**config.mk**
```make
export PLATFORM = ihp-sg13g2
export DESIGN_NAME = imem_uart_loader
export DESIGN_NICKNAME = d
export VERILOG_FILES = /design/src/rtl/imem_uart_loader.sv
export SDC_FILE = /design/constraint.sdc
export NUM_CORES = 1
export LEC_CHECK = 0
export BUFFER_PORTS_ARGS = -buffer_cell sg13g2_buf_1
export CORE_MARGIN = 22
export CORE_UTILIZATION = 58
export DETAILED_ROUTE_END_ITERATION = 6
export GPL_TIMING_DRIVEN = 0
export HOLD_SLACK_MARGIN = 0.06
export PLACE_DENSITY = 0.88
export SLEW_MARGIN = 20
export SYNTH_ARGS = -nofsm -noshare
export SYNTH_HDL_FRONTEND = slang
export SYNTH_SLANG_ARGS = --single-unit
```
**constraint.sdc**
```tcl
create_clock -name clk -period 3.35 [get_ports clk]
set_input_delay 0.1675 -clock clk [delete_from_list [all_inputs] [get_ports clk]]
set_output_delay 0.1675 -clock clk [all_outputs]
set_load 0.01 [all_outputs]
```
**src/rtl/imem_uart_loader.sv**
```systemverilog
// Instruction-RAM loader: takes a length-prefixed program image from UART bytes and writes 32-bit words from address 0.
// Build option `IMEM_LOADER_CHECKSUM_EN appends a mod-256 checksum byte over the data bytes to the frame.
module imem_uart_loader #(
  parameter int ADDR_W      = 8,
  parameter int TIMEOUT_CYC = 1000000
) (
  input  logic              clk,
  input  logic              reset,
  input  logic              start,
  input  logic [7:0]        rx_data,
  input  logic              rx_valid,
  output logic              mem_we,
  output logic [ADDR_W-1:0] mem_addr,
  output logic [31:0]       mem_wdata,
  output logic              cpu_hold,
  output logic              busy,
  output logic              done,
  output logic              error,
  output logic [ADDR_W:0]   words_loaded
);
  localparam int TW = (TIMEOUT_CYC > 2) ? $clog2(TIMEOUT_CYC) : 1;

  typedef enum logic [2:0] {
    IDLE,
    LEN_HI,
    LEN_LO,
    DATA,
`ifdef IMEM_LOADER_CHECKSUM_EN
    CHK,
`endif
    DONE,
    ERR
  } state_t;

  state_t          state;
  logic [7:0]      len_hi;
  logic [15:0]     len;
  logic [23:0]     asm_word;
  logic [1:0]      byte_idx;
  logic [TW-1:0]   tcnt;
  logic            last_word;
`ifdef IMEM_LOADER_CHECKSUM_EN
  logic [7:0]      sum;
`endif

  logic [15:0] rx_len;
  logic [31:0] word_in;
  logic        last_in;
  assign rx_len  = {len_hi, rx_data};
  assign word_in = {asm_word, rx_data};
  assign last_in = (16'(words_loaded) + 16'd1) == len;

  always_ff @(posedge clk or posedge reset) begin
    if (reset) begin
      state        <= IDLE;
      len_hi       <= '0;
      len          <= '0;
      asm_word     <= '0;
      byte_idx     <= '0;
      tcnt         <= '0;
      last_word    <= 1'b0;
`ifdef IMEM_LOADER_CHECKSUM_EN
      sum          <= '0;
`endif
      mem_we       <= 1'b0;
      mem_addr     <= '0;
      mem_wdata    <= '0;
      cpu_hold     <= 1'b0;
      busy         <= 1'b0;
      done         <= 1'b0;
      error        <= 1'b0;
      words_loaded <= '0;
    end else begin
      mem_we <= 1'b0;
      // The address counter advances on the edge after each write strobe.
      if (mem_we) words_loaded <= words_loaded + {{ADDR_W{1'b0}}, 1'b1};
      case (state)
        IDLE, DONE, ERR: begin
          if (start) begin
            state        <= LEN_HI;
            busy         <= 1'b1;
            cpu_hold     <= 1'b1;
            done         <= 1'b0;
            error        <= 1'b0;
            words_loaded <= '0;
            mem_addr     <= '0;
            byte_idx     <= '0;
            tcnt         <= '0;
            last_word    <= 1'b0;
`ifdef IMEM_LOADER_CHECKSUM_EN
            sum          <= '0;
`endif
          end
        end
        default: begin
          // A byte in the final cycle beats the timeout.
          if (rx_valid) begin
            tcnt <= '0;
          end else begin
            tcnt <= tcnt + {{(TW-1){1'b0}}, 1'b1};
            if (tcnt == TW'(TIMEOUT_CYC - 2)) begin
              state <= ERR;
              busy  <= 1'b0;
              error <= 1'b1;
            end
          end
          case (state)
            LEN_HI: if (rx_valid) begin
              len_hi <= rx_data;
              state  <= LEN_LO;
            end
            LEN_LO: if (rx_valid) begin
              len <= rx_len;
              if (rx_len == 16'd0) begin
`ifdef IMEM_LOADER_CHECKSUM_EN
                state <= CHK;
`else
                state    <= DONE;
                busy     <= 1'b0;
                cpu_hold <= 1'b0;
                done     <= 1'b1;
`endif
              end else if ({1'b0, rx_len} > 17'(1 << ADDR_W)) begin
                state <= ERR;
                busy  <= 1'b0;
                error <= 1'b1;
              end else begin
                state <= DATA;
              end
            end
            DATA: begin
              if (rx_valid && !last_word) begin
                asm_word <= word_in[23:0];
                byte_idx <= byte_idx + 2'd1;
`ifdef IMEM_LOADER_CHECKSUM_EN
                sum      <= sum + rx_data;
`endif
                if (byte_idx == 2'd3) begin
                  mem_we    <= 1'b1;
                  mem_wdata <= word_in;
                  mem_addr  <= words_loaded[ADDR_W-1:0];
`ifdef IMEM_LOADER_CHECKSUM_EN
                  if (last_in) state <= CHK;
`else
                  if (last_in) last_word <= 1'b1;
`endif
                end
              end
              // Release the CPU only once the final write has landed.
              if (last_word) begin
                state    <= DONE;
                busy     <= 1'b0;
                cpu_hold <= 1'b0;
                done     <= 1'b1;
              end
            end
`ifdef IMEM_LOADER_CHECKSUM_EN
            CHK: if (rx_valid) begin
              if (rx_data == sum) begin
                state    <= DONE;
                busy     <= 1'b0;
                cpu_hold <= 1'b0;
                done     <= 1'b1;
              end else begin
                state <= ERR;
                busy  <= 1'b0;
                error <= 1'b1;
              end
            end
`endif
            default: ;
          endcase
        end
      endcase
    end
  end
endmodule

```
==> results of run 1 <==
==> cell families after synthesis <==
group                     synth area share
DFF                                  0.591
muxes                                0.137
buffers and inverters               0.0404
and+or+nand+nor                      0.135
AOI/OAI and AO/OA                   0.0746
xor gates and xnor gates            0.0219
==> synth_stat cells, drive strengths merged <==
master,n
a21oi,19
nand3b,3
and3,6
a21o,6
o21ai,53
nand3,27
and4,4
nor2b,7
a221oi,2
a22oi,3
xor2,13
nor2,33
nor3,10
or4,1
inv,23
or2,4
nand2b,12
nand4,8
xnor2,3
dfrbpq,128
buf,33
nand2,25
mux2,80
nor4,11
and2,6
==> stage by stage <==
step	power, mW	hold WS, ps
after detailed placement	4.07	292
final	5.28	152
after floorplan	3.70	263
after global placement	3.98	281
after global routing	5.48	182
after CTS	5.23	177
==> worst reg2reg max path: stages (launching register included) <==
cell and delay, ps:
dfrbpq_1 170, buf_2 80, buf_1 150, inv_1 70
nor4_2 190, buf_2 160, buf_1 220, buf_2 160
buf_1 240, mux2_1 220
==> what timing repair did <==
action,in CTS,in global routing
endpoints found under the hold margin,35,0
gates resized for setup,0,0
setup buffers,0,0
hold buffers,10,0
==> power by group through the flow <==
stage	combinational [mW]	clock, mW	sequential [mW]
after floorplan	0.675	0	3.03
after global placement	0.939	0	3.04
after detailed placement	1.02	0	3.05
after CTS	1.05	1.15	3.03
after global routing	1.16	1.24	3.09
final	1.06	1.17	3.05
==> layer usage <==
layer	GRT usage	routed length [um]	up-vias
Metal1	-	-	2259
Metal2	0.264	12300	2267
Metal3	0.130	8650	172
Metal4	0.00359	1040	0
Metal5	0	0	-
==> flip-flops by register name (all words and copies together) (netlist names) <==
name	flops
byte_idx	2
asm_word	24
state	3
len_hi	8
mem_addr	8
busy	1
words_loaded	9
mem_we	1
done	1
mem_wdata	32
len	16
error	1
last_word	1
cpu_hold	1
tcnt	20
==> area by class of cell <==
class / count / area [um2] / share of cell area
sequential: 128 / 6270 / 0.505
multi-input combinational: 336 / 3910 / 0.315
timing repair buffer: 117 / 940 / 0.0758
clock buffer: 49 / 856 / 0.0690
buffer: 33 / 303 / 0.0244
inverter: 23 / 125 / 0.0101
==> path summary, 6_finish.rpt <==
check,startpoint,end,cells after the start
worst min register to register,done,done,2
max in group asynchronous,reset,len[10],6
worst max-delay path,state[0],asm_word[0],9
min in group clk,done,done,2
worst min-delay path,reset,tcnt[7],3
worst max register to register,state[0],asm_word[0],9
==> flow_summary.yaml, run 1 <==
power:
  power_density_mw_per_mm2: 425
  p_int_mw: 4.04
  pwr-share-clk: 0.221
  pwr-share-comb: 0.202
  pwr-share-seq: 0.578
  worst_ir_drop_vdd_mv: 3.79
  switchingPower_mw: 1.23
  switching_share: 0.234
  p_leak_nw: 432
cells_and_area:
  num-fill-cells: 741
  final_cells: 686
  insertedDiodeCount: 0
  final_area_mm2: 0.0124
  syn_to_final_growth_pct: 16.9
  drive_gt1_frac: 0.0977
  final_common_cell: "dfrbpq_1"
  final_cell_mix: "128 x dfrbpq_1, 125 x buf_1, 80 x mux2_1"
  fin_util: 0.695
  final_nets: 700
die:
  num_tap_cells: 0
  coreArea_mm2: 0.0178
  io_pins: 66
  design.die.area_mm2: 0.0321
  die_h_um: 179
  die_x_um: 179
  rows: 35
  start_util: 0.595
timing:
  drv_slew: 0
  period_minus_slack_ps: 1780
  fin_crit_sh: 0.531
  worstMarginPinSlew_ps: 320
  hold_violations: 0
  drv_fanout: 1
  clock_skew_ps: 11.8
  fin_ws_ps: 1570
  clock.fmax_mhz: 563
  setup_tns_ps: 0
  slew_headroom: 0.873
  rsz0062_at_grt: "false"
  setup_viol: 0
status:
  status: "finished with violations"
  violations: "fanout limit"
hold_path:
  hp-class: "in -> async"
setup_path:
  cp-end-kind: "flop"
  path_class: "reg -> reg"
  cp_max_fo: 8
  r2r_slack_ps: 1570
  critPathLaunchType: "flop"
  crit_buf_inv: 7
  required_ps: 3660
  crit_chain: "buf_2 > buf_1 > inv_1 > nor4_2 > buf_2 > buf_1 > buf_2 > buf_1 > mux2_1"
  crit_slowest_cell: "buf_1"
  cpPeakStageDelay_ps: 240
  cpLargestDelayFamily: "buffers and inverters"
  crit_arrival_ps: 2080
routing:
  avgRoutedWirePerCell_um: 32.0
  drt_first_pass_iters: 4
  drc: 0
  avgViaCountPerCell: 6.85
  postRouteAntennaNets: 0
  vias: 4698
  totalWireLength_um: 22000
  drtIter0Drc: 377
global_routing:
  globalRouteOverflowTotal: 0
  grt_pass1_vias: 4672
  grt_antenna_before_repair: 0
  grt.total_usage: 0.0951
  grt_pass1_wl_um: 34200
  grt_max_degree: 17
cts:
  cts_root_buffer: "buf_4"
  cts_sinks: 128
  cts_tree: "built"
  clkLatencyLatePin_ps: 430
  cts_buffer_depth: 3
  path_clk_slew_ps: 40
  cts_buffers: 49
  htree_levels: 5
place:
  placed_cell_area_mm2: 0.0114
  place.port_buffers: 65
  place_inst: 627
  dp_slack_ps: 1580
  place.gp.congestion: 0.471
  detailed_place_hpwl_um: 15200
synthesis:
  ys_ff_latch: 128
  netlist_instances: 520
  synth_cell_types: 30
  synth_top_area_cell: "dfrbpq_1"
  ys_seq_area_frac: 0.591
  yosys-top-cells-area: "dfrbpq_1 59%, mux2_1 14%, o21ai_1 4.5%"
  yosys.area.top_type_share: 0.591
  netlist_area_mm2: 0.0106
  synth_warnings: 1
  avgSynthCellArea_um2: 20.4
  synth_fp_nets: 532
run:
  max_cap_viol_count: 0
No activity file was read; power rests on OpenSTA's default activity.
==> run 2: changes to the inputs <==
--- a/config.mk
+++ b/config.mk
@@ -7,11 +7,11 @@
 export LEC_CHECK = 0
 export BUFFER_PORTS_ARGS = -buffer_cell sg13g2_buf_1
 export CORE_MARGIN = 22
-export CORE_UTILIZATION = 58
+export CORE_UTILIZATION = 52
 export DETAILED_ROUTE_END_ITERATION = 6
 export GPL_TIMING_DRIVEN = 0
 export HOLD_SLACK_MARGIN = 0.06
-export PLACE_DENSITY = 0.88
+export PLACE_DENSITY = 0.83
 export SLEW_MARGIN = 20
 export SYNTH_ARGS = -nofsm -noshare
 export SYNTH_HDL_FRONTEND = slang
==> constraint.sdc (replaced) <==
create_clock -name clk -period 1.55 [get_ports clk]
set_input_delay 0.0775 -clock clk [delete_from_list [all_inputs] [get_ports clk]]
set_output_delay 0.0775 -clock clk [all_outputs]
set_load 0.01 [all_outputs]
==> flow_summary.yaml, run 2 (synthesis gave the netlist of run 1 again) <==
setup_path:
  crit_path_start: "state[0]"
  r2r_slack_ps: 40
  cp-end-kind: "flop"
  path_class: "reg -> reg"
  critPathLaunchType: "flop"
  required_ps: 1790
  crit_arrival_ps: 1750
  cp_max_fo: 8
  r2r_end: "asm_word[23]"
  r2r_start: "state[0]"
  rr_worst_depth: 9
  endpoint: "asm_word[23]"
timing:
  setup_tns_ps: 0
  period_minus_slack_ps: 1510
  worstMarginPinSlew_ps: 350
  fin_crit_sh: 0.974
  slew_headroom: 0.861
  hold_violations: 0
  clock_skew_ps: 13.4
  clock.fmax_mhz: 662
  drv_fanout: 1
  setup_viol: 0
  fin_ws_ps: 40.4
  drv_slew: 0
global_routing:
  grt_antenna_before_repair: 0
  globalRouteOverflowTotal: 0
  grt.total_usage: 0.0819
  grt_pass1_wl_um: 32200
  grt_max_degree: 17
  grt_pass1_vias: 4605
place:
  detailed_place_hpwl_um: 14900
  place.gp.congestion: 0.467
  place.port_buffers: 65
  dp_slack_ps: -241
  placed_cell_area_mm2: 0.0114
cts:
  cts_tree: "built"
  clkLatencyLatePin_ps: 370
  path_clk_slew_ps: 30
  cts_buffers: 49
  htree_levels: 5
  cts_sinks: 128
  cts_root_buffer: "buf_8"
  cts_buffer_depth: 3
cells_and_area:
  final_cell_mix: "128 x dfrbpq_1, 117 x buf_1, 80 x mux2_1"
  largest_reg_flops: 32
  top_register: "mem_wdata"
  insertedDiodeCount: 0
  final_area_mm2: 0.0132
  final_nets: 705
  fin_util: 0.660
  drive_gt1_frac: 0.119
  syn_to_final_growth_pct: 24.0
  final_common_cell: "dfrbpq_1"
  top_regs: "mem_wdata (32), asm_word (24), tcnt (20)"
  num-fill-cells: 874
routing:
  avgRoutedWirePerCell_um: 30.6
  drc: 0
  wirelength_metal2_um: 11700
  vias: 4491
  drtIter0Drc: 254
  totalWireLength_um: 21100
  wl_metal3_um: 8800
  avgViaCountPerCell: 6.50
  wl_metal4_um: 624
  drt_first_pass_iters: 4
  postRouteAntennaNets: 0
status:
  status: "finished with violations"
  violations: "fanout limit"
power:
  power_mw: 13.1
  worst_ir_drop_vdd_mv: 5.11
  p_leak_nw: 537
  power_density_mw_per_mm2: 998
die:
  die_h_um: 187
  io_pins: 66
  coreArea_mm2: 0.0199
  start_util: 0.532
  rows: 37
  num_tap_cells: 0
  design.die.area_mm2: 0.0349
  die_x_um: 187
hold_path:
  hp-class: "in -> async"
run:
  max_cap_viol_count: 0
run 2: cell count changes in the layout (fill, tap and decap cells not counted):
cell     change
buf_4       -26
buf_8       +17
buf_16      +16
buf_1        -8
buf_2        +6
inv_1        -1
inv_2        +1
nand2_1      -1
nand2_2      +1
run 2: repair_timing:
item / 4_1_cts / 5_1_grt
hold buffers: 10 / 0
pin swaps: 1 / 2
setup endpoints to repair: 56 / 58
endpoints found under the hold margin: 36 / 0
setup buffers: 1 / 4
gates resized for setup: 13 / 8
run 2: report_power, final:
part,total [mW],internal (mW),switching (mW)
Sequential,6.56,6.07,0.493
Combinational,2.28,1.19,1.09
Clock,4.29,3.05,1.24
Total,13.1,10.3,2.82
run 2: per-layer routing:
metal,track usage,up-vias,part of all wire
Metal3,0.121,116,0.42
Metal2,0.218,2109,0.55
Metal1,-,2266,-
Metal4,0,0,0.030
Metal5,0,-,0
run 2: cell type report:
type	count	area (um2)	share of cell area
repair buffers	122	1030	0.0779
multi-input cells	336	3910	0.297
inverters	23	127	0.00965
flip-flops and latches	128	6270	0.477
plain buffers	33	316	0.0240
clock buffers	49	1500	0.114
run 2: how the worst min path moves through the flow:
stage                 from            end  slack, ps  cells after the start
2_1_floorplan   rx_data[4]         len[4]        170                      2
3_3_place_gp         error          error        280                      2
3_5_place_dp   mem_addr[4]    mem_addr[4]        290                      2
4_1_cts              reset  mem_wdata[29]        230                      4
5_1_grt              reset  mem_wdata[29]        260                      4
6_report             reset  mem_wdata[29]        250                      4
run 2: stage by stage:
| stage | hold slack (ps) | cells |
|---|---|---|
| floorplan | 173 | 520 |
| global placement | 283 | 585 |
| detailed placement | 289 | 627 |
| CTS | 232 | 687 |
| global route | 255 | 691 |
| finish | 247 | 691 |
run 2: worst max-delay path, stage by stage, from the launching register on:
cell and delay, ps:
dfrbpq_1 170, buf_2 80, buf_2 120, inv_1 60, nor4_2 210, buf_2 130, buf_2 150, buf_2 140
buf_4 150, mux2_1 190
==> run 3: changes to the inputs <==
--- a/config.mk
+++ b/config.mk
@@ -6,6 +6,7 @@
 export NUM_CORES = 1
 export LEC_CHECK = 0
 export BUFFER_PORTS_ARGS = -buffer_cell sg13g2_buf_1
+export CORE_ASPECT_RATIO = 1.75
 export CORE_MARGIN = 22
 export CORE_UTILIZATION = 52
 export DETAILED_ROUTE_END_ITERATION = 6
==> flow_summary.yaml, run 3 (synthesis gave the netlist of run 1 again) <==
cells_and_area:
  regArea_mm2: 0.00627
  final_cell_mix: "128 x dfrbpq_1, 117 x buf_1, 80 x mux2_1"
  fin_util: 0.661
  num-fill-cells: 878
  final_area_mm2: 0.0132
  drive_gt1_frac: 0.124
  final_common_cell: "dfrbpq_1"
  final_cells: 692
  syn_to_final_growth_pct: 24.1
  largest_reg_flops: 32
  final_nets: 706
  multiInputGateArea_mm2: 0.00393
  top_register: "mem_wdata"
  top_regs: "mem_wdata (32), asm_word (24), tcnt (20)"
  insertedDiodeCount: 0
place:
  place.port_buffers: 65
  place.gp.congestion: 0.521
  placed_cell_area_mm2: 0.0114
  detailed_place_hpwl_um: 16000
  place_inst: 629
hold_path:
  hp-class: "in -> async"
cts:
  htree_levels: 5
  cts_root_buffer: "buf_8"
  cts_buffers: 49
  path_clk_slew_ps: 20
  cts_buffer_depth: 3
  cts_tree: "built"
  clkLatencyLatePin_ps: 370
  cts_sinks: 128
die:
  start_util: 0.533
  rows: 49
  coreArea_mm2: 0.0199
  design.die.area_mm2: 0.0354
  die_x_um: 152
  num_tap_cells: 0
  io_pins: 66
  die_h_um: 233
global_routing:
  grt_pass1_vias: 4555
  grt_antenna_before_repair: 0
  grt_pass1_wl_um: 33400
  grt.total_usage: 0.0854
  globalRouteOverflowTotal: 0
  grt_max_degree: 17
timing:
  setup_tns_ps: 0
  worstMarginPinSlew_ps: 289
  setup_viol: 0
  hold_violations: 0
  drv_slew: 0
  holdWs_ps: 245
  rsz0062_at_grt: "false"
  clock_skew_ps: 6.91
  clock.fmax_mhz: 677
  slew_headroom: 0.885
  period_minus_slack_ps: 1480
  fin_crit_sh: 0.953
  drv_fanout: 1
setup_path:
  r2r_slack_ps: 70
  crit_arrival_ps: 1710
  rr_worst_depth: 8
  path_class: "reg -> reg"
  cp-end-kind: "flop"
  required_ps: 1790
  r2r_start: "state[1]"
  critPathLaunchType: "flop"
  r2r_end: "mem_wdata[13]"
  cp_max_fo: 8
routing:
  postRouteAntennaNets: 0
  drc: 0
  vias: 4693
  drtIter0Drc: 314
  avgRoutedWirePerCell_um: 31.9
  drt_first_pass_iters: 5
  avgViaCountPerCell: 6.78
  totalWireLength_um: 22100
status:
  violations: "fanout limit"
  status: "finished with violations"
power:
  p_leak_nw: 530
  worst_ir_drop_vdd_mv: 7.46
  power_density_mw_per_mm2: 999
run:
  max_cap_viol_count: 0
-- run 3: worst max path at each step --
stage	from	end	cells past startpoint
finish	state[1]	mem_wdata[13]	8
global route	state[2]	asm_word[10]	7
CTS	state[1]	mem_wdata[6]	8
detailed placement	state[1]	asm_word[1]	8
global placement	reset	mem_wdata[17]	2
floorplan	reset	asm_word[0]	1
-- run 3: power by group --
group / internal, mW / switching (mW)
clock: 3.05 / 1.20
combinational: 1.19 / 1.13
sequential: 6.07 / 0.506
-- run 3: through the flow --
step,total power [mW],worst slack (ps)
6_report,13.2,73.5
4_1_cts,13.1,5.60
3_5_place_dp,8.82,-311
2_1_floorplan,7.98,144
3_3_place_gp,8.59,-308
5_1_grt,13.6,2.06
-- run 3: area by class of cell --
type                       count  area share
clock buffer                  49       0.114
sequential                   128       0.476
buffer                        33      0.0230
multi-input combinational    336       0.298
inverter                      23     0.00978
timing repair buffer         123      0.0787
-- run 3: layer usage --
metal | part of all wire | routed length [um] | track usage | vias to the layer above
Metal2 | 0.53 | 11700 | 0.238 | 2125
Metal4 | 0.10 | 2310 | 0.0152 | 5
Metal5 | 0.00032 | 7 | 0 | -
Metal3 | 0.37 | 8100 | 0.107 | 286
Metal1 | - | - | - | 2277
-- run 3: worst max-delay path, stage by stage, from the launching register on --
cell and delay (ps):
dfrbpq_1 170, buf_2 120, inv_2 90, nor4_2 200, and3_1 170, buf_2 130
buf_2 140, buf_4 150, mux2_1 190
-- run 3: repair_timing --
item | in CTS | in global routing
endpoints found under the hold margin | 32 | 0
pin swaps | 1 | 2
setup buffers | 2 | 2
hold buffers | 10 | 0
endpoints found under the setup margin | 57 | 76
resized for setup | 12 | 10
